File: src/rtl/buffer2axis.sv
// Streams a captured binary grid out over AXI4-Stream, one color per cell in row-major order.
// A frame is captured whole in IDLE and replayed from private copies, so inputs may change freely while it is sent.
module buffer2axis #(
  parameter int DWIDTH = 32,
  parameter int WIDTH  = 32,
  parameter int HEIGHT = 32
) (
  input  logic                     clk,
  input  logic                     rst,
  input  logic [DWIDTH-1:0]        alive_color,
  input  logic [DWIDTH-1:0]        dead_color,
  input  logic [WIDTH*HEIGHT-1:0]  in_data,
  input  logic                     in_valid,
  output logic                     in_ready,
  output logic [DWIDTH-1:0]        M_AXIS_TDATA,
  output logic                     M_AXIS_TVALID,
  input  logic                     M_AXIS_TREADY,
  output logic                     M_AXIS_TLAST,
  output logic                     M_AXIS_TUSER,
  output logic                     frame_done
);

  localparam int N  = WIDTH * HEIGHT;
  localparam int CW = (N > 1) ? $clog2(N) : 1;
  localparam logic [CW-1:0] LAST = CW'(N - 1);

  typedef enum logic {IDLE, SEND} state_t;

  state_t            state;
  logic [CW-1:0]     cnt;
  logic [CW-1:0]     cnt_next;
  logic              last_beat;
  logic              accept;
  logic              advance;
  logic [N-1:0]      grid_q;
  logic [DWIDTH-1:0] alive_q;
  logic [DWIDTH-1:0] dead_q;

  assign cnt_next  = cnt + CW'(1);
  assign last_beat = (cnt == LAST);
  assign accept    = (state == IDLE) && in_valid;
  // Only the registered TVALID qualifies a transfer, so TREADY never reaches an output combinationally.
  assign advance   = (state == SEND) && M_AXIS_TREADY;

  // Control path: state, cell counter and every handshake/sideband output are registered.
  always_ff @(posedge clk) begin
    if (rst) begin
      state         <= IDLE;
      cnt           <= '0;
      in_ready      <= 1'b1;
      M_AXIS_TVALID <= 1'b0;
      M_AXIS_TUSER  <= 1'b0;
      M_AXIS_TLAST  <= 1'b0;
      frame_done    <= 1'b0;
    end else begin
      frame_done <= 1'b0;
      case (state)
        IDLE: begin
          if (in_valid) begin
            state         <= SEND;
            cnt           <= '0;
            in_ready      <= 1'b0;
            M_AXIS_TVALID <= 1'b1;
            M_AXIS_TUSER  <= 1'b1;
            M_AXIS_TLAST  <= (N == 1);
          end
        end
        SEND: begin
          if (M_AXIS_TREADY) begin
            if (last_beat) begin
              state         <= IDLE;
              cnt           <= '0;
              in_ready      <= 1'b1;
              M_AXIS_TVALID <= 1'b0;
              M_AXIS_TUSER  <= 1'b0;
              M_AXIS_TLAST  <= 1'b0;
              frame_done    <= 1'b1;
            end else begin
              cnt          <= cnt_next;
              M_AXIS_TUSER <= 1'b0;
              M_AXIS_TLAST <= (cnt_next == LAST);
            end
          end
        end
        default: state <= IDLE;
      endcase
    end
  end

  // NOTE: the grid, color copies and TDATA carry no reset: their contents are only
  // observed while TVALID is high, and a reset-free data path stays a plain enable flop.
  always_ff @(posedge clk) begin
    if (accept) begin
      grid_q       <= in_data;
      alive_q      <= alive_color;
      dead_q       <= dead_color;
      M_AXIS_TDATA <= in_data[0] ? alive_color : dead_color;
    end else if (advance && !last_beat) begin
      M_AXIS_TDATA <= grid_q[cnt_next] ? alive_q : dead_q;
    end
  end

endmodule
File: config.mk
export PLATFORM = asap7
export DESIGN_NAME = buffer2axis
export DESIGN_NICKNAME = d
export VERILOG_FILES = /design/src/rtl/buffer2axis.sv
export SDC_FILE = /design/constraint.sdc
export NUM_CORES = 1
export LEC_CHECK = 0
export BUFFER_PORTS_ARGS = -buffer_cell BUFx2_ASAP7_75t_R
export CORE_MARGIN = 1
export CORE_UTILIZATION = 56
export CORNER = TC
export DETAILED_ROUTE_END_ITERATION = 10
export GPL_TIMING_DRIVEN = 0
export HOLD_SLACK_MARGIN = 10.0
export PLACE_DENSITY = 0.9
export SLEW_MARGIN = 20
export SYNTH_ARGS = -nofsm -noshare
export SYNTH_HDL_FRONTEND = slang
export SYNTH_SLANG_ARGS = --single-unit
export TNS_END_PERCENT = 100
File: constraint.sdc
# times in ps, capacitances in fF
create_clock -name clk -period 556 [get_ports clk]
set_input_delay 83.4 -clock clk [delete_from_list [all_inputs] [get_ports clk]]
set_output_delay 83.4 -clock clk [all_outputs]
set_load 5 [all_outputs]
==> run summary, run 1 <==
status -> finished with violations
failing checks -> negative setup slack
Setup CP Type -> flop to flop
Worst Hold End -> grid_q[352]$_DFFE_PP_
WL/cell -> 4.30 um
CTS Buf Count -> 59
CTS root buf -> BUFx8
Mapped Avg Cell Area -> 0.133 sq um
Core Area -> 1320 sq um
WHS -> 9.19 ps
Die Width -> 38.5 um
worst r2r src -> cnt[1]$_SDFFE_PP0P_
DRC viols -> 0
Min-Delay Startpoint -> in_data[352]
layout cell share with drive strength beyond 1 -> 50.0%
crit-path cells -> BUFx3 > OR4x1 > XOR2x2 > BUFx12f > AND2x6 > OA211x2 > OR5x1 > AO21x2 > AO31x2 > AO33x2 > BUFx12f > BUFx12f > BUFx3 > OA31x2 > AO21x1
diode count -> 0
CTS tree -> built
vias -> 83700
Overflow after GRT -> 0
Iter 0 DRT Violations -> 2912
top_reg_cell synth -> DFFHQNx1
WL M4 -> 8320 um
CTS clk-pin slew, worst paths -> 20 ps
register area -> 331 sq um
vias in the first global route -> 69100
worst endpoint data arrival time -> 686 ps
Antenna Nets Post-Route -> 0
M3 WL -> 17200 um
Buf/Inv on CP -> 5
CP max FO -> 8
Seq/Total Area, Yosys -> 44.4%
Setup Viol. Count Final -> 32
worst hold path stage count -> 3
gpl congestion -> 0.687
Placed Cells -> 7091
max frequency -> 1730 MHz
Vert. Die Dim -> 38.5 um
CP Capture Type -> flop
Critical Path RT -> 664 ps
yosys warns -> 1
family with the most delay on the worst path -> compound AO/OA/AOI/OAI gates
I/O pins -> 1129
count of pins over their slew limit -> 0
Place WS -> -53.5 ps
area of the mapped netlist -> 747 sq um
final wirelength -> 39400 um
Non-Filler Instances -> 9154
Core Util, Final -> 77.3%
clk buf depth -> 3
synthesized instance count -> 5628
H-tree levels -> 2
crit start category -> flop
Total Neg Setup Slack -> -512 ps
# fillers -> 4234
multi-input logic area -> 364 sq um
largest net degree at the start of global routing -> 25
power per cell area -> 6810 nW/um^2
detailed-placement wirelength estimate -> 24500 um
maximum vdd drop -> 0.00390 V
Clock Latency Late Sink -> 123 ps
die area -> 1480 sq um
Area Overhead vs Synth -> 36.5%
vias per cell -> 9.15
min-delay worst type -> input pin to flop
Crit-path slowest cell -> DFFHQNx1
nets@finish -> 9863
cell row count -> 134
DRT M2 WL -> 8930 um
global-route wire length before repair -> 47600 um
All-Layer GR Usage -> 27.6%
Final Skew -> 18.2 ps
top routing layer used -> M7
FF-to-FF End -> M_AXIS_TDATA[7]$_DFFE_PP_
setup slack, reg-to-reg -> -21 ps
most used cell, CP -> BUFx12f
Hold Fails Final Rpt -> 0
PnR worst setup slack -> -21.5 ps
unrepaired setup endpoints after global routing -> true
clk sinks -> 1136
Slew headroom -> 59.7%
DR pass1 iterations -> 8
static leakage -> 0.895 uW
Reg2Reg Depth -> 15
worst slew pin tran -> 129 ps
IO buf count -> 1127
initial core utilization -> 56.6%
period utilization -> 104%
FFs w/ async S/R, synth -> 0%
CP peak stage delay -> 63 ps
register bit total from synthesis -> 1136
Yosys cell types -> 45
max_cap viols -> 0
fin crit period -> 577 ps
Mapped Nets -> 6720
-- area by class of cell --
type	instances	area share, %
multi-input cells	3696	35.7
flip-flops and latches	1136	32.5
repair buffers	3083	22.3
plain buffers	496	4.57
clock buffers	96	2.46
inverters	299	1.29
well taps	336	0.962
clock inverters	12	0.172
-- through the flow --
stage                     power, uW  instance area (sq um)
after floorplan                4310                    747
after global placement         4670                    839
after detailed placement       4690                    839
after CTS                      6610                    978
after global routing           6950                   1020
final                          6940                   1020
-- placed cells by master, fill, tap and decap left out, types with 39 or more instances in the layout --
cell type     n
OA211x2     167
AND3x1      264
DFFHQNx1   1135
BUFx6f       52
BUFx16f      56
BUFx2      3377
OA22x2       56
AND2x2      233
OA222x2     102
NAND2x1     154
OR3x1        56
AO32x1       45
INVx1       296
AOI211x1     53
BUFx4f       44
AO21x1     1339
AOI21x1      49
BUFx3        93
OAI21x1      45
NOR2x1      869
AO221x1      39
OA21x2       45
-- worst max path at each step --
stage                                   start                         end  cells past startpoint  slack (ps)
after floorplan           cnt[2]$_SDFFE_PP0P_   M_AXIS_TDATA[0]$_DFFE_PP_                     13          73
after global placement    cnt[0]$_SDFFE_PP0P_  M_AXIS_TDATA[26]$_DFFE_PP_                     15         -51
after detailed placement  cnt[0]$_SDFFE_PP0P_  M_AXIS_TDATA[31]$_DFFE_PP_                     15         -53
after CTS                 cnt[0]$_SDFFE_PP0P_  M_AXIS_TDATA[23]$_DFFE_PP_                     14         0.1
after global routing      cnt[1]$_SDFFE_PP0P_   M_AXIS_TDATA[5]$_DFFE_PP_                     17         -26
final                     cnt[1]$_SDFFE_PP0P_   M_AXIS_TDATA[7]$_DFFE_PP_                     15         -21
-- worst min-delay path, cell delays in order --
cell,delay [ps]
BUFx2,16
AND3x1,22
AO21x1,21
-- flip-flops by register name, indices dropped and copies added, names as in the netlist --
signal,flops
in_ready,1
grid_q,1024
M_AXIS_TLAST,1
alive_q,32
M_AXIS_TDATA,32
cnt,10
M_AXIS_TUSER,1
dead_q,32
frame_done,1
state,1
M_AXIS_TVALID,1
-- per-layer routing --
layer | vias to the layer above | GRT usage (%)
M4 | 3740 | 17.0
M6 | 62 | 0.722
M3 | 13500 | 52.4
M1 | 25800 | -
M7 | - | 0.575
M5 | 381 | 15.8
M2 | 40300 | 50.8
-- repair_timing --
item,in CTS,in global routing
setup buffers,16,36
gates cloned,2,9
endpoints found under the setup margin,32,32
resized for setup,197,86
pin swaps,10,23
hold buffers,1445,448
hold endpoints to repair,1086,362
-- synth_stat cells, types with 39 or more instances --
master	instances	share of area [%]
NAND2x1	163	1.9
OA21x2	45	0.61
OAI21x1	45	0.70
AO21x1	1340	16
OR3x1	58	0.68
AOI21x1	49	0.77
OA22x2	56	1.1
AND2x2	237	2.8
AOI211x1	53	1.2
DFFHQNx1	1136	44
OA222x2	102	2.4
NOR2x1	869	10
OA211x2	167	2.6
AO221x1	39	0.76
INVx1	298	1.7
AO32x1	45	0.70
BUFx2	442	4.3
AND3x1	264	3.1
-- kinds of logic after synthesis --
family / count (synthesis) / synth area share, %
xor+xnor: 8 / 0.176
simple gates: 1617 / 19.1
compound gates: 2071 / 29.4
buf+inv: 796 / 7.02
flops: 1136 / 44.4
-- report_power, final --
group	switching [uW]	internal, uW	total (uW)	leakage (uW)
registers	287	2910	3200	0.261
clock network	926	955	1880	0.0401
logic	905	958	1860	0.594
total	2120	4830	6940	0.895
Note: power is estimated with default switching activity, not from simulation.
==> run 2: changes to the inputs <==
--- a/config.mk
+++ b/config.mk
@@ -10,9 +10,9 @@
 export CORE_UTILIZATION = 56
 export CORNER = TC
 export DETAILED_ROUTE_END_ITERATION = 10
-export GPL_TIMING_DRIVEN = 0
 export HOLD_SLACK_MARGIN = 10.0
-export PLACE_DENSITY = 0.9
+export PLACE_DENSITY = 0.82
+export SETUP_SLACK_MARGIN = 10.0
 export SLEW_MARGIN = 20
 export SYNTH_ARGS = -nofsm -noshare
 export SYNTH_HDL_FRONTEND = slang
==> run 2 against run 1 <==
The run still ends with negative setup slack unresolved. Via count down 12%. Maximum frequency is 6.6% lower. Flip-flop and latch count is the same. Die area unchanged. Routed wire length decreased by 26%. Clock power down 6%. Worst hold slack better by 4.7 ps. Global-route usage fell by 7.1 points. Non-clock buffer count is 267 lower. Cell count shrank 2.9%. Clock skew rose by 0.13 ps. Sequential share of layout area rose by 0.52 points. Critical path type unchanged.
==> run summary, run 2 (synthesis gave the netlist of run 1 again) <==
All-Layer GR Usage -> 20.5%
Die Width -> 38.5 um
maximum vdd drop -> 0.00416 V
status -> finished with violations
worst endpoint data arrival time -> 723 ps
sequential share of power -> 47.7%
DR pass1 iterations -> 5
Iter 0 DRT Violations -> 2430
nets@finish -> 9596
worst r2r src -> cnt[0]$_SDFFE_PP0P_
Sw Share -> 29.4%
worst setup path startpoint -> cnt[0]$_SDFFE_PP0P_
failing checks -> negative setup slack
power per cell area -> 6670 nW/um^2
Clock Power Share -> 26.2%
cell row count -> 134
final wirelength -> 29200 um
setup slack, reg-to-reg -> -62 ps
Core Area -> 1320 sq um
PnR worst setup slack -> -62.0 ps
largest net degree at the start of global routing -> 149
Area Overhead vs Synth -> 34.3%
worst hold path stage count -> 3
FF-to-FF End -> M_AXIS_TDATA[14]$_DFFE_PP_
Top reg by flops -> grid_q
Place WS -> -5.49 ps
detailed-placement wirelength estimate -> 17600 um
H-tree levels -> 2
Core Util, Final -> 76.1%
max frequency -> 1620 MHz
Antenna Nets Post-Route -> 0
static leakage -> 0.883 uW
I/O pins -> 1129
diode count -> 0
Critical Path RT -> 661 ps
CP Capture Type -> flop
clk sinks -> 1136
vias in the first global route -> 62200
Clock Latency Late Sink -> 122 ps
max_cap viols -> 0
vias -> 73300
count of pins over their slew limit -> 0
initial core utilization -> 56.6%
CTS tree -> built
gpl congestion -> 0.640
global-route wire length before repair -> 37400 um
Vert. Die Dim -> 38.5 um
min-delay worst type -> input pin to flop
post-route cell area -> 1000 sq um
WL/cell -> 3.29 um
Final Skew -> 18.3 ps
Slew headroom -> 22.9%
Min-Delay Startpoint -> in_data[195]
worst slew pin tran -> 247 ps
Internal -> 4720 uW
Setup Viol. Count Final -> 32
combinational group share of total power -> 26.1%
CTS root buf -> BUFx8
crit start category -> flop
Overflow after GRT -> 0
sw power -> 1970 uW
Hold Fails Final Rpt -> 0
CTS clk-pin slew, worst paths -> 21 ps
DRC viols -> 0
Worst Hold End -> grid_q[195]$_DFFE_PP_
clk buf depth -> 3
vias per cell -> 8.25
CP max FO -> 75
layout cell share with drive strength beyond 1 -> 48.4%
CTS Buf Count -> 59
die area -> 1480 sq um
most frequent cells in the layout -> BUFx2 (3056), AO21x1 (1339), DFFHQNx1 (1133)
period utilization -> 111%
most common cell after layout, fill and taps aside -> BUFx2
unrepaired setup endpoints after global routing -> true
Largest register FFs -> 1024
IO buf count -> 1128
Setup CP Type -> flop to flop
area post-placement -> 825 sq um
Reg2Reg Depth -> 13
fin crit period -> 618 ps
[run 2: cell types whose count changed in the layout (fill, tap and decap cells not counted), sizes merged]
cell / change
BUF: -273
INV: +5
[run 2: per-layer routing]
layer  global-route usage (%)  wire length (um)
M2                       42.0              7820
M3                       40.9             13900
M4                       9.20              5370
M5                       8.46              2100
M6                      0.216                42
M7                          0                15
[run 2: critical path: stages (launching register included)]
cell	delay [ps]
DFFHQNx3	78
BUFx6f	29
BUFx10	29
OA211x2	90
OR3x1	40
AO33x2	45
OR3x1	33
NAND2x1	14
AOI211x1	11
OA33x2	59
BUFx12f	27
BUFx12f	28
OA31x2	25
AO21x2	26
[run 2: worst max-delay path by stage]
stage	endpoint	slack, ps	cells after the start
2_1_floorplan	M_AXIS_TDATA[0]$_DFFE_PP_	73	13
3_3_place_gp	M_AXIS_TDATA[7]$_DFFE_PP_	-1	13
3_5_place_dp	M_AXIS_TDATA[7]$_DFFE_PP_	-5	15
4_1_cts	M_AXIS_TDATA[14]$_DFFE_PP_	7	14
5_1_grt	M_AXIS_TDATA[14]$_DFFE_PP_	-59	13
6_report	M_AXIS_TDATA[14]$_DFFE_PP_	-62	13
[run 2: layout make-up]
cell class | count | area, sq um
sequential | 1136 | 331
multi-input combinational | 3696 | 364
inverter | 299 | 13.2
clock inverter | 17 | 2.35
fill | 4520 | 316
clock buffer | 90 | 22.6
timing repair buffer | 3312 | 260
tap | 336 | 9.80
[run 2: power groups by stage]
stage,clock (uW),sequential (uW),combinational (uW)
detailed placement,0,3240,1400
CTS,1720,3170,1580
global placement,0,3240,1380
finish,1760,3190,1740
global route,1790,3200,1780
floorplan,0,3200,1110
[run 2: metrics by stage]
| step | power (uW) | hold slack, ps | std cells | TNS [ps] |
|---|---|---|---|---|
| 6_report | 6690 | 13.9 | 8886 | -1834 |
| 5_1_grt | 6770 | 9.49 | 8886 | -1699 |
| 4_1_cts | 6470 | -14.3 | 8329 | 0 |
| 3_5_place_dp | 4640 | 58.2 | 6810 | -57.2 |
| 3_3_place_gp | 4620 | 60.1 | 6810 | -2.99 |
| 2_1_floorplan | 4310 | 50.2 | 5628 | 0 |
[run 2: repair_timing]
| action | 4_1_cts | 5_1_grt |
|---|---|---|
| gates cloned | 10 | 10 |
| endpoints found under the hold margin | 1092 | 397 |
| setup buffers | 13 | 19 |
| resized for setup | 67 | 57 |
| hold buffers | 1390 | 525 |
| pin swaps | 11 | 35 |
| endpoints found under the setup margin | 32 | 32 |
==> run 3: changes to the inputs <==
--- a/config.mk
+++ b/config.mk
@@ -12,7 +12,6 @@
 export DETAILED_ROUTE_END_ITERATION = 10
 export HOLD_SLACK_MARGIN = 10.0
 export PLACE_DENSITY = 0.82
-export SETUP_SLACK_MARGIN = 10.0
 export SLEW_MARGIN = 20
 export SYNTH_ARGS = -nofsm -noshare
 export SYNTH_HDL_FRONTEND = slang
==> run 3 against run 2 <==
The flow finishes with violations (max-slew violations, negative setup slack). Sequential share of layout area grew 0.072 points. Largest power group unchanged. Highest routed layer unchanged. Design area is 0.22% lower. Clock power is essentially flat.
==> run summary, run 3 (synthesis gave the netlist of run 1 again) <==
Non-Filler Instances -> 8889
count of pins over their slew limit -> 52
Clock Power Share -> 26.3%
max_cap viols -> 0
Min-Delay Startpoint -> in_data[188]
Vert. Die Dim -> 38.5 um
Die Width -> 38.5 um
sw power -> 1970 uW
global-route wire length before repair -> 37300 um
vias in the first global route -> 62300
CTS Buf Count -> 59
largest net degree at the start of global routing -> 149
Iter 0 DRT Violations -> 2591
crit start category -> flop
WL/cell -> 3.29 um
layout cell share with drive strength beyond 1 -> 48.4%
DRT M2 WL -> 7780 um
worst setup path startpoint -> cnt[0]$_SDFFE_PP0P_
WHS -> 14.8 ps
vias per cell -> 8.25
Slew headroom -> -10.6%
clk sinks -> 1136
Sw Share -> 29.4%
die area -> 1480 sq um
period utilization -> 111%
worst slew pin tran -> 354 ps
register area -> 331 sq um
I/O pins -> 1129
gpl congestion -> 0.640
H-tree levels -> 2
fin crit period -> 618 ps
Largest register FFs -> 1024
cell row count -> 134
Overflow after GRT -> 0
Clock Latency Late Sink -> 120 ps
Core Area -> 1320 sq um
failing checks -> max-slew violations, negative setup slack
# fillers -> 4553
Final Skew -> 15.8 ps
Area Overhead vs Synth -> 34.0%
post-route cell area -> 1000 sq um
Internal -> 4720 uW
Tot Pwr -> 6680 uW
DR pass1 iterations -> 6
vias -> 73300
grt M2 use -> 41.7%
area post-placement -> 825 sq um
clk buf depth -> 3
PnR worst setup slack -> -61.8 ps
nets@finish -> 9599
Placed Cells -> 6810
CP max FO -> 75
combinational group share of total power -> 26.0%
Total Neg Setup Slack -> -1757 ps
Antenna Nets Post-Route -> 0
CP Capture Type -> flop
Critical Path RT -> 659 ps
most used routing layer -> M2
static leakage -> 0.876 uW
multi-input logic area -> 364 sq um
grt M3 use -> 40.5%
Setup Viol. Count Final -> 32
diode count -> 0
Hold Fails Final Rpt -> 0
initial core utilization -> 56.6%
max frequency -> 1620 MHz
Top reg by flops -> grid_q
CTS clk-pin slew, worst paths -> 18 ps
power per cell area -> 6680 nW/um^2
min-delay worst type -> input pin to flop
WL M4 -> 5390 um
maximum vdd drop -> 0.00405 V
most common cell after layout, fill and taps aside -> BUFx2
All-Layer GR Usage -> 20.4%
status -> finished with violations
worst r2r src -> cnt[0]$_SDFFE_PP0P_
M3 WL -> 13900 um
worst endpoint data arrival time -> 721 ps
unrepaired setup endpoints after global routing -> true
GRT M4 Usage -> 9.59%
Setup CP Type -> flop to flop
DRC viols -> 0
IO buf count -> 1128
sequential share of power -> 47.7%
CTS root buf -> BUFx8
final wirelength -> 29300 um
CTS tree -> built
most frequent cells in the layout -> BUFx2 (3066), AO21x1 (1339), DFFHQNx1 (1133)
detailed-placement wirelength estimate -> 17600 um
## run 3: changes by cell type in the layout (fill, tap and decap cells not counted), moves of 2 or more
cell / previous run / this run
BUFx12f: 29 / 18
BUFx2: 3056 / 3066
AND2x2: 227 / 232
AND2x4: 12 / 7
BUFx6f: 79 / 84
BUFx3: 126 / 128
BUFx8: 8 / 6
NAND2x1: 159 / 161
NAND2x2: 5 / 3
## run 3: worst max-delay path, cell delays in order (launching register included)
cell      delay [ps]
DFFHQNx3          78
BUFx6f            31
BUFx10            31
OA211x2           91
OA33x2            45
OA221x2           30
OA22x2            24
AND3x1            16
AO22x1            24
AO33x2            47
BUFx12f           23
BUFx24            37
OA31x2            25
AO21x2            26
## run 3: path summary, 6_finish.rpt
| kind | depth (start not counted) | endpoint | slack, ps |
|---|---|---|---|
| worst max-delay path | 13 | M_AXIS_TDATA[14]$_DFFE_PP_ | -62 |
| worst min-delay path | 3 | grid_q[188]$_DFFE_PP_ | 15 |
| worst max register to register | 13 | M_AXIS_TDATA[14]$_DFFE_PP_ | -62 |
| worst min register to register | 1 | M_AXIS_TLAST$_SDFFE_PP0P_ | 57 |
## run 3: power groups by stage
stage                     registers [uW]  logic (uW)  clock network (uW)
after global placement              3240        1380                   0
after detailed placement            3240        1400                   0
after CTS                           3170        1570                1720
after floorplan                     3200        1110                   0
final                               3190        1740                1750
after global routing                3200        1770                1790
## run 3: layout make-up
| cell class | count | area share [%] |
|---|---|---|
| inverter | 299 | 1.32 |
| tap | 336 | 0.979 |
| clock inverter | 17 | 0.235 |
| clock buffer | 90 | 2.26 |
| sequential | 1136 | 33.1 |
| multi-input combinational | 3696 | 36.3 |
| timing repair buffer | 3315 | 25.8 |
## run 3: metrics by stage
step	setup WS, ps	utilization [%]
after floorplan	73.3	-
after global placement	-1.05	62.6
after detailed placement	-5.49	62.6
after CTS	0.0171	72.3
after global routing	-63.8	75.9
final	-61.8	75.9
## run 3: layer usage
layer	up-vias	share of wire, %
M1	25200	-
M7	-	0.062
M2	37100	27
M4	1602	18
M6	8	0.15
M3	9341	48
M5	52	7.2
## run 3: what timing repair did
item / CTS / global route
gates resized for setup: 15 / 67
pin swaps: 3 / 17
hold buffers: 1386 / 539
gates cloned: 4 / 11
endpoints found under the setup margin: 32 / 32
setup buffers: 6 / 24
endpoints found under the hold margin: 1092 / 400
